$ cat config.mk
export PLATFORM = asap7
export DESIGN_NAME = nes_pad_reader
export DESIGN_NICKNAME = d
export VERILOG_FILES = /design/src/rtl/nes_pad_reader.sv
export SDC_FILE = /design/constraint.sdc
export NUM_CORES = 1
export LEC_CHECK = 0
export BUFFER_PORTS_ARGS = -buffer_cell BUFx2_ASAP7_75t_R
export CAP_MARGIN = 20
export CORE_ASPECT_RATIO = 1.1
export CORE_MARGIN = 1.5
export CORE_UTILIZATION = 55
export CORNER = TC
export DETAILED_ROUTE_END_ITERATION = 16
export PLACE_DENSITY = 0.84
export SLEW_MARGIN = 0
export SYNTH_ARGS = -nofsm -noshare
export SYNTH_HDL_FRONTEND = slang
export SYNTH_SLANG_ARGS = --single-unit
$ cat constraint.sdc
# times in ps, capacitances in fF
create_clock -name clk -period 260 [get_ports clk]
set_input_delay 52 -clock clk [delete_from_list [all_inputs] [get_ports clk]]
set_output_delay 52 -clock clk [all_outputs]
set_load 10 [all_outputs]
$ cat src/rtl/nes_pad_reader.sv
// NES controller reader: pulses latch, clocks out 8 serial bits and publishes an
// active-high, registered button vector with a one-cycle valid strobe.
`timescale 1ns/1ps
module nes_pad_reader #(
  parameter int LATCH_CYCLES = 300,
  parameter int HALF_BIT     = 150
) (
  input  logic       clk,
  input  logic       rst_n,
  input  logic       trigger,
  input  logic       nes_data,
  output logic       nes_latch,
  output logic       nes_clk,
  output logic [7:0] buttons,
  output logic       valid,
  output logic       pad_present,
  output logic       busy
);

  // state    | meaning
  // IDLE     | waiting for trigger
  // LATCH    | nes_latch high for LATCH_CYCLES
  // BIT_LOW  | nes_clk low, sample bit on last cycle
  // BIT_HIGH | nes_clk high, controller shifts next bit
  // DONE     | publish buttons, pulse valid
  typedef enum logic [2:0] {
    S_IDLE, S_LATCH, S_BIT_LOW, S_BIT_HIGH, S_DONE
  } state_t;

  localparam int CNT_MAX = (LATCH_CYCLES > HALF_BIT) ? LATCH_CYCLES : HALF_BIT;
  localparam int CNT_W   = $clog2(CNT_MAX + 1);
  localparam logic [CNT_W-1:0] LATCH_LOAD = CNT_W'(LATCH_CYCLES - 1);
  localparam logic [CNT_W-1:0] HALF_LOAD  = CNT_W'(HALF_BIT - 1);
  localparam logic [CNT_W-1:0] CNT_ONE    = CNT_W'(1);

  state_t           state_q, state_d;
  logic [CNT_W-1:0] cnt_q, cnt_d;
  logic [2:0]       idx_q, idx_d;
  logic [7:0]       shift_q, shift_d;
  logic             data_meta_q, data_meta_d;
  logic             data_sync_q, data_sync_d;
  logic             nes_latch_q, nes_latch_d;
  logic             nes_clk_q, nes_clk_d;
  logic [7:0]       buttons_q, buttons_d;
  logic             valid_q, valid_d;
  logic             pad_present_q, pad_present_d;
  logic             busy_q, busy_d;
  logic             cnt_tc;

  assign cnt_tc = (cnt_q == '0);

  always_comb begin
    state_d       = state_q;
    cnt_d         = cnt_q;
    idx_d         = idx_q;
    shift_d       = shift_q;
    buttons_d     = buttons_q;
    pad_present_d = pad_present_q;
    valid_d       = 1'b0;
    data_meta_d   = nes_data;
    data_sync_d   = data_meta_q;

    case (state_q)
      S_IDLE: begin
        if (trigger) begin
          state_d = S_LATCH;
          cnt_d   = LATCH_LOAD;
        end
      end
      S_LATCH: begin
        if (cnt_tc) begin
          state_d = S_BIT_LOW;
          cnt_d   = HALF_LOAD;
          idx_d   = 3'd0;
        end else begin
          cnt_d = cnt_q - CNT_ONE;
        end
      end
      S_BIT_LOW: begin
        if (cnt_tc) begin
          // controller drives active-low; store as active-high
          shift_d[idx_q] = ~data_sync_q;
          cnt_d          = HALF_LOAD;
          state_d        = (idx_q == 3'd7) ? S_DONE : S_BIT_HIGH;
        end else begin
          cnt_d = cnt_q - CNT_ONE;
        end
      end
      S_BIT_HIGH: begin
        if (cnt_tc) begin
          idx_d   = idx_q + 3'd1;
          cnt_d   = HALF_LOAD;
          state_d = S_BIT_LOW;
        end else begin
          cnt_d = cnt_q - CNT_ONE;
        end
      end
      S_DONE: begin
        valid_d = 1'b1;
        state_d = S_IDLE;
        // every line low means a floating/pulled-down input, not a real pad
        if (shift_q == 8'hFF) begin
          buttons_d     = 8'h00;
          pad_present_d = 1'b0;
        end else begin
          buttons_d     = shift_q;
          pad_present_d = 1'b1;
        end
      end
      default: state_d = S_IDLE;
    endcase

    nes_latch_d = (state_d == S_LATCH);
    nes_clk_d   = (state_d == S_BIT_HIGH);
    busy_d      = (state_d != S_IDLE);
  end

  always_ff @(posedge clk or negedge rst_n) begin
    if (!rst_n) begin
      state_q       <= S_IDLE;
      cnt_q         <= '0;
      idx_q         <= 3'd0;
      shift_q       <= 8'h00;
      data_meta_q   <= 1'b1;
      data_sync_q   <= 1'b1;
      nes_latch_q   <= 1'b0;
      nes_clk_q     <= 1'b0;
      buttons_q     <= 8'h00;
      valid_q       <= 1'b0;
      pad_present_q <= 1'b0;
      busy_q        <= 1'b0;
    end else begin
      state_q       <= state_d;
      cnt_q         <= cnt_d;
      idx_q         <= idx_d;
      shift_q       <= shift_d;
      data_meta_q   <= data_meta_d;
      data_sync_q   <= data_sync_d;
      nes_latch_q   <= nes_latch_d;
      nes_clk_q     <= nes_clk_d;
      buttons_q     <= buttons_d;
      valid_q       <= valid_d;
      pad_present_q <= pad_present_d;
      busy_q        <= busy_d;
    end
  end

  assign nes_latch   = nes_latch_q;
  assign nes_clk     = nes_clk_q;
  assign buttons     = buttons_q;
  assign valid       = valid_q;
  assign pad_present = pad_present_q;
  assign busy        = busy_q;

endmodule

-- After elaboration in Yosys (flattened, before gate mapping)
Index checks and enable logic that the tools add are counted.
- $add $sub $neg: 2
- order comparisons: 2
- eq/ne operators: 11
- muxes and demuxes: 17
- bitwise logic cells: 1
- reductions and logical operators: 11
- operator list (operator ; number):
    $mux W3 ; 6
    $mux W9 ; 2
    $pmux W9 S2 ; 1
    $eq A3 B2 Y1 const B ; 3
    $logic_not A9 Y1 ; 1
    $pmux W3 S3 ; 1
    $sub A9 B1 Y9 const B ; 1
    $bwmux W8 ; 1
    $eq A8 B8 Y1 const B ; 1
    $mux W8 ; 1
    $eq A3 B1 Y1 const B ; 2
    $eq A3 B3 Y1 const B ; 2
    $ne A2 B2 Y1 const B ; 3
    $pmux W3 S2 ; 1
    $lt A3 B4 Y1 const B ; 1
    $reduce_and A2 Y1 ; 2
    $reduce_bool A2 Y1 ; 2
    $add A3 B1 Y3 const B ; 1
    $demux W1 S3 ; 1
    $ge A3 B1 Y1 const B ; 1
    $logic_not A3 Y1 ; 1
    $mux W1 ; 3
    $reduce_and A3 Y1 ; 1
    $reduce_bool A3 Y1 ; 1
    other kinds (4) ; 4
- register bits after elaboration: 38
- bits of input ports: 4
- output and inout bits: 13
- word-level logic and storage cells: 56

-- Depth between registers and ports, before layout
Gate-level depths: netlist of run 1.
- depth after elaboration: 5
- depth in mapped cells: 6
- mapped depth without buffers: 5

-- Worst setup path after synthesis of run 1
OpenSTA, ideal clock, no wires.
- path type: register -> register
- from: register cnt_q[0]
- to: register idx_q[0]
- setup time: 18.9 ps
- arrival: 219.7 ps
- required time: 241.1 ps
- setup slack: 21.5 ps
- cell stages (with the launch flop): 6
- buffers on the path: 1
- period minus slack after synthesis: 238.5 ps
- path through: DFFASRHQNx1 > AND4x1 > BUFx6f > AND4x2 > AND2x4 > OA21x2
- word-level cells in the longest chain between the ends: 3
- elaborated cells on any way between the ends: 4
- those cells by class: eq/ne: 2; reduce/logical: 2
- RTL lines (item ; line ; text):
    start: declaration ; 37 ; logic [CNT_W-1:0] cnt_q, cnt_d;
    start signal: assignment ; 134 ; cnt_q <= cnt_d;
    $logic_not A9 Y1 (*) ; 50 ; assign cnt_tc = (cnt_q == '0);
    $ne A2 B2 Y1 (no line) ; -- ;
    $reduce_and A3 Y1 (no line) (*) ; -- ;
    end signal: assignment ; 135 ; idx_q <= idx_d;
    end: declaration ; 38 ; logic [2:0] idx_q, idx_d;
Every way passes the cells marked *; elsewhere a longest branch is shown, timed or not.
A chain may end at the register's enable or synchronous reset.

-- Final worst setup path of run 1
- from: register cnt_q[7]
- to: register cnt_q[1]
- word-level cells in the longest chain between the ends: 3
- RTL lines (item ; line ; text):
    $logic_not A9 Y1 ; 50 ;
    $mux W9 ; 71, 80, 90 ;
    $pmux W9 S2 ; 63 ; case (state_q)
No other way between the ends.

==> metrics.txt, run 1 <==
Yosys top cell area share 0.5146; CTS buffer count 5; YS warnings 1; fin crit share 0.9335; fmax 4.120 GHz; antenna cells 0; first-pass GRT wire length 824 microns; CTS tree done; worst endpoint required time 298 ps; via count 1927; Row Count 27; clock root buffer BUFx2; slowest stage delay, CP 82 ps; die width 9.802 microns; hold_ws 6.853 ps; Worst-Skew Late Latency 55 ps; layout cell share with drive strength beyond 1 0.2932; crit path kind reg -> reg; Post-CTS Setup Bufs 0; H-tree Lvls 2; Yosys reg bits 38; Final Wtd Congestion 0.5124; DRT iter0 DRCs 70; R2R setup slack 17 ps; worst vdd ir 3.669 mV; worst-path fanout max 8; Final setup viols 0; IO buf count 16; Mean Syn Cell Area 0.1547 sq um; Starting Density 0.5689; largest net degree at the start of global routing 26; status finished clean; Max Cap Viol 0; WP data arrival 281 ps; post-DR wirelength/cell 1.564 microns; CP startpoint kind register; setup_tns 0 ps; clock share of power 0.184; Synth area leaders DFFASRHQNx1 51%, AOI21x1 5.4%, INVx1 4.4%; area of the multi-input gates 11.72 sq um; Synth async-reset ratio 1.000; Routed WL 474 microns; sequential fraction of the synthesis area 0.5146; via count of the first global-routing pass 1823; antenna-violating nets left 0; actual slew at the worst max-slew pin 69.82 ps; RSZ-0062 raised after global routing false; fin. max-slew vios 0; Tot Pwr 0.4715 mW; Hold Path Class in -> reg; CTS sink cnt 38; P_sw 0.1940 mW; P_int 0.2775 mW; Clock Skews 5.609 ps; Mapped Cells 181; commonest non-fill, non-tap cells in the layout 38 x DFFASRHQNx1, 38 x TIEHIx1, 28 x INVx1; leak pwr 24.07 nW; Cell variety after synth 29; final hold violations 0; Vert. Die Dim 10.48 microns; Detailed Routing Iterations Pass 1 2; die area 102.7 sq um; power per cell area 14030 nW/um^2; dpl hpwl 375 microns; IO Pins 17; Cell Chain, Critical Path AND3x1 > NAND3x1 > AND4x2 > OR3x1; Primary FF master, synth DFFASRHQNx1; FF+latch area 14.41 sq um; cell accounting for the most synthesized area DFFASRHQNx1; fin nets 252; Slew HR 0.7818; Post-Place Cell Area 32.83 sq um; Final Instance Area 33.61 sq um; Vias per Instance 6.360; Mapped Area 27.99 sq um; Core Region 49.21 sq um; DRC Markers 0; Comb power frac 0.415; CP top delay family simple AND/OR/NAND/NOR gates; CP Buf/Inv Count 0; total global-route track usage 0.06060; CTS clock-pin slew for the worst setup and hold paths 39 ps; Overflow after GRT 0; fillers 251; Reg power frac 0.401; Clock Path Buffers 2; Sw Share 0.4114; Layout area overhead 20.05%; CP Capture Type register; min Tclk post-route 242.7 ps; worst-path cell with the longest stage delay DFFASRHQNx1
==> routing by layer <==
layer  GRT usage  share of wire  wire length (microns)  vias to the layer above
M4       0.01902           0.11                     50                       16
M2        0.1236           0.34                    160                     1050
M3        0.1319           0.53                    250                      128
M1             -              -                      -                      733
M7             0              0                      0                        -
M6             0              0                      0                        0
M5       0.01829          0.023                     11                        0
==> cell usage after synthesis, types with 4 or more instances <==
library cell,instances
INVx1,28
DFFASRHQNx1,38
AND4x1,4
AOI21x1,13
AND3x1,8
AND2x2,8
OR4x1,7
AND4x2,5
AND5x1,5
AO21x1,4
OR3x1,8
NAND2x1,5
OAI22x1,8
OA21x2,12
==> registers in the layout, indices dropped and copies added, names as in the netlist, 3 cells and up <==
register / cells
buttons: 8
state_q: 3
shift_q: 8
idx_q: 3
cnt_q: 9
==> area by class of cell <==
cell class / count / share of cell area
clock buffers: 5 / 0.01085
clock inverters: 3 / 0.007375
inverters: 29 / 0.03861
multi-input cells: 107 / 0.3488
flip-flops and latches: 38 / 0.4286
well taps: 54 / 0.04685
tie cells: 38 / 0.04946
repair buffers: 29 / 0.06941
==> through the flow <==
| stage | utilization | std cells | setup WS (ps) |
|---|---|---|---|
| finish | 0.6830 | 303 | 17.29 |
| global route | 0.6830 | 303 | 11.77 |
| CTS | 0.6827 | 303 | 5.078 |
| detailed placement | 0.6673 | 293 | 13.85 |
| global placement | 0.6673 | 293 | 16.83 |
| floorplan | - | 218 | 21.45 |
==> worst paths after layout <==
path / start / end / cells past startpoint
max in group asynchronous: rst_n / buttons[5] / 3
worst min-delay path: nes_data / data_meta_q / 2
worst max-delay path: cnt_q[7] / cnt_q[1] / 4
worst max register to register: cnt_q[7] / cnt_q[1] / 4
worst min register to register: data_meta_q / data_sync_q / 1
min in group asynchronous: rst_n / cnt_q[4] / 2
==> worst register-to-register path, delay by kind of cell, from the launching register on <==
kind	cells	stage delay, ps
DFF	1	82
and+or+nand+nor	4	144
==> logic make-up after synthesis <==
family	share of synthesized area
flip-flops	0.5146
buffers and inverters	0.06563
AO/OA/AOI/OAI	0.1844
AND/OR/NAND/NOR	0.2339
other	0.001563
==> timing repair <==
item	in CTS	in global routing
resized for setup	0	1
hold buffers	2	0
endpoints found under the setup margin	0	1
hold endpoints to repair	12	0
==> power by group through the flow <==
stage	clock [mW]	combinational, mW	sequential (mW)
2_1_floorplan	0	0.157	0.196
3_3_place_gp	0	0.191	0.193
5_1_grt	0.0935	0.204	0.191
4_1_cts	0.0874	0.195	0.189
3_5_place_dp	0	0.194	0.194
6_report	0.0866	0.196	0.189
Power figures use the tool's default switching activity.
==> run 2, diff against run 1 <==
Settings changed: PLACE_DENSITY 0.84 to 0.76.
==> metrics.txt, run 2 (synthesis gave the netlist of run 1 again) <==
status finished clean; CTS clock-pin slew for the worst setup and hold paths 37 ps; CTS Hold Buffers Added 2; fillers 264; Critical Path Source state_q[1]; antenna-violating nets left 0; hold_ws 10.35 ps; commonest non-fill, non-tap cells in the layout 38 x DFFASRHQNx1, 38 x TIEHIx1, 28 x INVx1; Comb power frac 0.398; Worst R2R Path Depth 5; antenna cells 0; Overflow after GRT 0; Post-CTS Setup Bufs 0; slowest stage delay, CP 92 ps; Starting Density 0.5689; R2R setup slack 13 ps; P_sw 0.1894 mW; fin. max-slew vios 0; Levels on crit path 5; grt M4 use 0.01902; final hold violations 0; H-tree Lvls 2; Clock Path Buffers 2; CP top delay family flip-flops; Hold Path Class in -> reg; Layout area overhead 19.95%; CTS sink cnt 38; worst vdd ir 3.139 mV; Final setup viols 0; Post-Place Cell Area 32.75 sq um; actual slew at the worst max-slew pin 72.98 ps; Vert. Die Dim 10.48 microns; worst-path cell with the longest stage delay DFFASRHQNx1; IO buf count 16; Core Region 49.21 sq um; CTS tree done; crit path kind reg -> reg; M3 Usage GRT 0.1043; DRT iter0 DRCs 45; clock share of power 0.196; Largest Register cnt_q; CP Buf/Inv Count 1; Final Wtd Congestion 0.5071; die area 102.7 sq um; P_int 0.2847 mW; Vias per Instance 6.132; CTS resizes 0; Clock Skews 5.591 ps; worst setup path end cnt_q[7]; via count 1852; Routed WL 444 microns; dpl hpwl 347.9 microns; Row Count 27; Final Instance Area 33.58 sq um; post-DR wirelength/cell 1.470 microns; Detailed Routing Iterations Pass 1 3; via count of the first global-routing pass 1641; fin nets 251; min Tclk post-route 247.1 ps; CP Capture Type register; Slew HR 0.7719; Cell Chain, Critical Path NAND2x2 > OAI21x1 > INVx3 > AND3x1 > OA21x2; RSZ-0062 raised after global routing false; CTS buffer count 5; IO Pins 17; Worst-Skew Late Latency 53 ps; power per cell area 14120 nW/um^2; worst r2r dst cnt_q[7]; worst endpoint required time 296 ps; clock root buffer BUFx2; fin crit share 0.9506; Max Cap Viol 0; DRC Markers 0; Sw Share 0.3995; gr busiest metal M2; die width 9.802 microns; worst-path fanout max 10; setup_tns 0 ps; leak pwr 24.08 nW; Placement Setup Slack 23.65 ps; Largest register FFs 9; largest net degree at the start of global routing 26; reg2reg start state_q[1]; first-pass GRT wire length 758 microns; WP data arrival 284 ps; total global-route track usage 0.05522; Reg power frac 0.406; setup ws final 12.85 ps; fmax 4.046 GHz; layout cell share with drive strength beyond 1 0.2863; M2 usage 0.1342; CP startpoint kind register
## run 2: power by group through the flow
stage,clock network (mW),logic (mW),registers [mW]
finish,0.0929,0.189,0.193
global route,0.101,0.196,0.194
CTS,0.0947,0.188,0.192
detailed placement,0,0.187,0.197
global placement,0,0.186,0.196
floorplan,0,0.157,0.196
## run 2: layout make-up
cell class | instances | area [sq um] | area share
tie | 38 | 1.662 | 0.04950
multi-input combinational | 107 | 11.71 | 0.3487
clock inverter | 2 | 0.1458 | 0.004342
inverter | 29 | 1.298 | 0.03865
sequential | 38 | 14.41 | 0.4290
tap | 54 | 1.575 | 0.04690
timing repair buffer | 28 | 2.245 | 0.06687
clock buffer | 6 | 0.5395 | 0.01607
## run 2: stage by stage
| step | power (mW) | utilization | std cells |
|---|---|---|---|
| after CTS | 0.4744 | 0.6824 | 302 |
| after global placement | 0.3827 | 0.6655 | 292 |
| after floorplan | 0.3528 | - | 218 |
| final | 0.4741 | 0.6824 | 302 |
| after global routing | 0.4913 | 0.6824 | 302 |
| after detailed placement | 0.3833 | 0.6655 | 292 |
## run 2: worst min path at each step
stage                     start  slack [ps]  depth (start not counted)     endpoint
floorplan                 rst_n          25                          0  data_meta_q
global placement    data_meta_q          48                          1  data_sync_q
detailed placement  data_meta_q          48                          1  data_sync_q
CTS                    nes_data           8                          2  data_meta_q
global route           nes_data           6                          2  data_meta_q
finish                 nes_data          10                          2  data_meta_q
## run 2: metal layers
layer | wire length, microns | vias up | part of all wire
M6 | 0 | 0 | 0
M3 | 214 | 81 | 0.48
M5 | 5 | 0 | 0.011
M7 | 0 | - | 0
M1 | - | 731 | -
M2 | 193 | 1032 | 0.43
M4 | 31 | 8 | 0.070
==> run 3, diff against run 2 <==
Settings changed: MAX_ROUTING_LAYER from default to M5.
==> metrics.txt, run 3 (synthesis gave the netlist of run 1 again) <==
leak pwr 24.08 nW; fin nets 251; layout cell share with drive strength beyond 1 0.2863; Placement Setup Slack 23.48 ps; actual slew at the worst max-slew pin 73.56 ps; Worst R2R Path Depth 5; CP Capture Type register; via count 1880; CP startpoint kind register; IO buf count 16; Row Count 27; largest net degree at the start of global routing 26; Clock Path Buffers 2; CTS buffer count 5; Final setup viols 0; Vias per Instance 6.225; CTS clock-pin slew for the worst setup and hold paths 36 ps; fin crit share 0.9431; min Tclk post-route 245.2 ps; Worst-Skew Late Latency 54 ps; Clock Skews 5.290 ps; WP data arrival 283 ps; power per cell area 14100 nW/um^2; Detailed Routing Iterations Pass 1 2; post-DR wirelength/cell 1.533 microns; antenna-violating nets left 0; Largest register FFs 9; CTS sink cnt 38; fmax 4.078 GHz; die width 9.802 microns; Max Cap Viol 0; CTS resizes 0; worst-path fanout max 10; worst endpoint required time 298 ps; antenna cells 0; Final Wtd Congestion 0.5575; DRT iter0 DRCs 37; Post-CTS Setup Bufs 0; Core Region 49.21 sq um; die area 102.7 sq um; worst hold path depth 2; CTS Hold Buffers Added 2; Cell Chain, Critical Path NAND2x2 > OAI21x1 > INVx3 > AND3x1 > OA21x2; fillers 285; Overflow after GRT 0; DRC Markers 0; Largest Register cnt_q; first-pass GRT wire length 783 microns; setup_tns 0 ps; total global-route track usage 0.07538; dpl hpwl 353.8 microns; worst-path cell with the longest stage delay DFFASRHQNx1; commonest non-fill, non-tap cells in the layout 38 x DFFASRHQNx1, 38 x TIEHIx1, 28 x INVx1; crit path kind reg -> reg; setup ws final 14.81 ps; Vert. Die Dim 10.48 microns; slowest stage delay, CP 92 ps; Tot Pwr 0.4735 mW; Starting Density 0.5689; via count of the first global-routing pass 1660; Hold Path Class in -> reg; RSZ-0062 raised after global routing false; hold_ws 9.593 ps; worst vdd ir 3.367 mV; Layout area overhead 19.95%; H-tree Lvls 2; final hold violations 0; Slew HR 0.7701; clock root buffer BUFx2; fin. max-slew vios 0; Routed WL 463 microns; CTS tree done; IO Pins 17; status finished clean
run 3: cell counts in the layout (fill, tap and decap cells not counted):
Identical to the previous run, type by type.
run 3: through the flow:
step,cells,util,cell area [sq um]
floorplan,218,-,29.61
global placement,292,0.6655,32.75
detailed placement,292,0.6655,32.75
CTS,302,0.6824,33.58
global route,302,0.6824,33.58
finish,302,0.6824,33.58
run 3: power breakdown:
group	switching (mW)	internal, mW	total, mW	leakage, nW
registers	0.0301	0.162	0.192	5.91
logic	0.101	0.0866	0.188	17.4
clock network	0.0576	0.0356	0.0932	0.733
total	0.189	0.285	0.474	24.1
run 3: critical path: cells and delay by family, from the launching register on:
family | cells | cell delay, ps
and+or+nand+nor | 2 | 65
DFF | 1 | 92
buffers and inverters | 1 | 25
AOI/OAI and AO/OA | 2 | 47
run 3: path summary, 6_finish.rpt:
kind / start / endpoint / slack (ps)
max: state_q[1] / cnt_q[7] / 15
min: nes_data / data_meta_q / 10
max reg2reg: state_q[1] / cnt_q[7] / 15
min reg2reg: data_meta_q / data_sync_q / 47
max in group asynchronous: rst_n / cnt_q[3] / 166
min in group asynchronous: rst_n / buttons[6] / 10
run 3: final cells by class:
| cell class | instances | area (sq um) | area share |
|---|---|---|---|
| clock buffer | 6 | 0.5395 | 0.01607 |
| multi-input combinational | 107 | 11.71 | 0.3487 |
| timing repair buffer | 28 | 2.245 | 0.06687 |
| tie | 38 | 1.662 | 0.04950 |
| sequential | 38 | 14.41 | 0.4290 |
| inverter | 29 | 1.298 | 0.03865 |
| tap | 54 | 1.575 | 0.04690 |
| clock inverter | 2 | 0.1458 | 0.004342 |
run 3: layer usage:
| layer | up-vias | GRT usage | wire (microns) |
|---|---|---|---|
| M1 | 731 | - | - |
| M2 | 1046 | 0.1395 | 193 |
| M3 | 93 | 0.1082 | 224 |
| M4 | 10 | 0.01398 | 34 |
| M5 | 0 | 0.02154 | 11 |
| M6 | 0 | - | 0 |
| M7 | - | - | 0 |
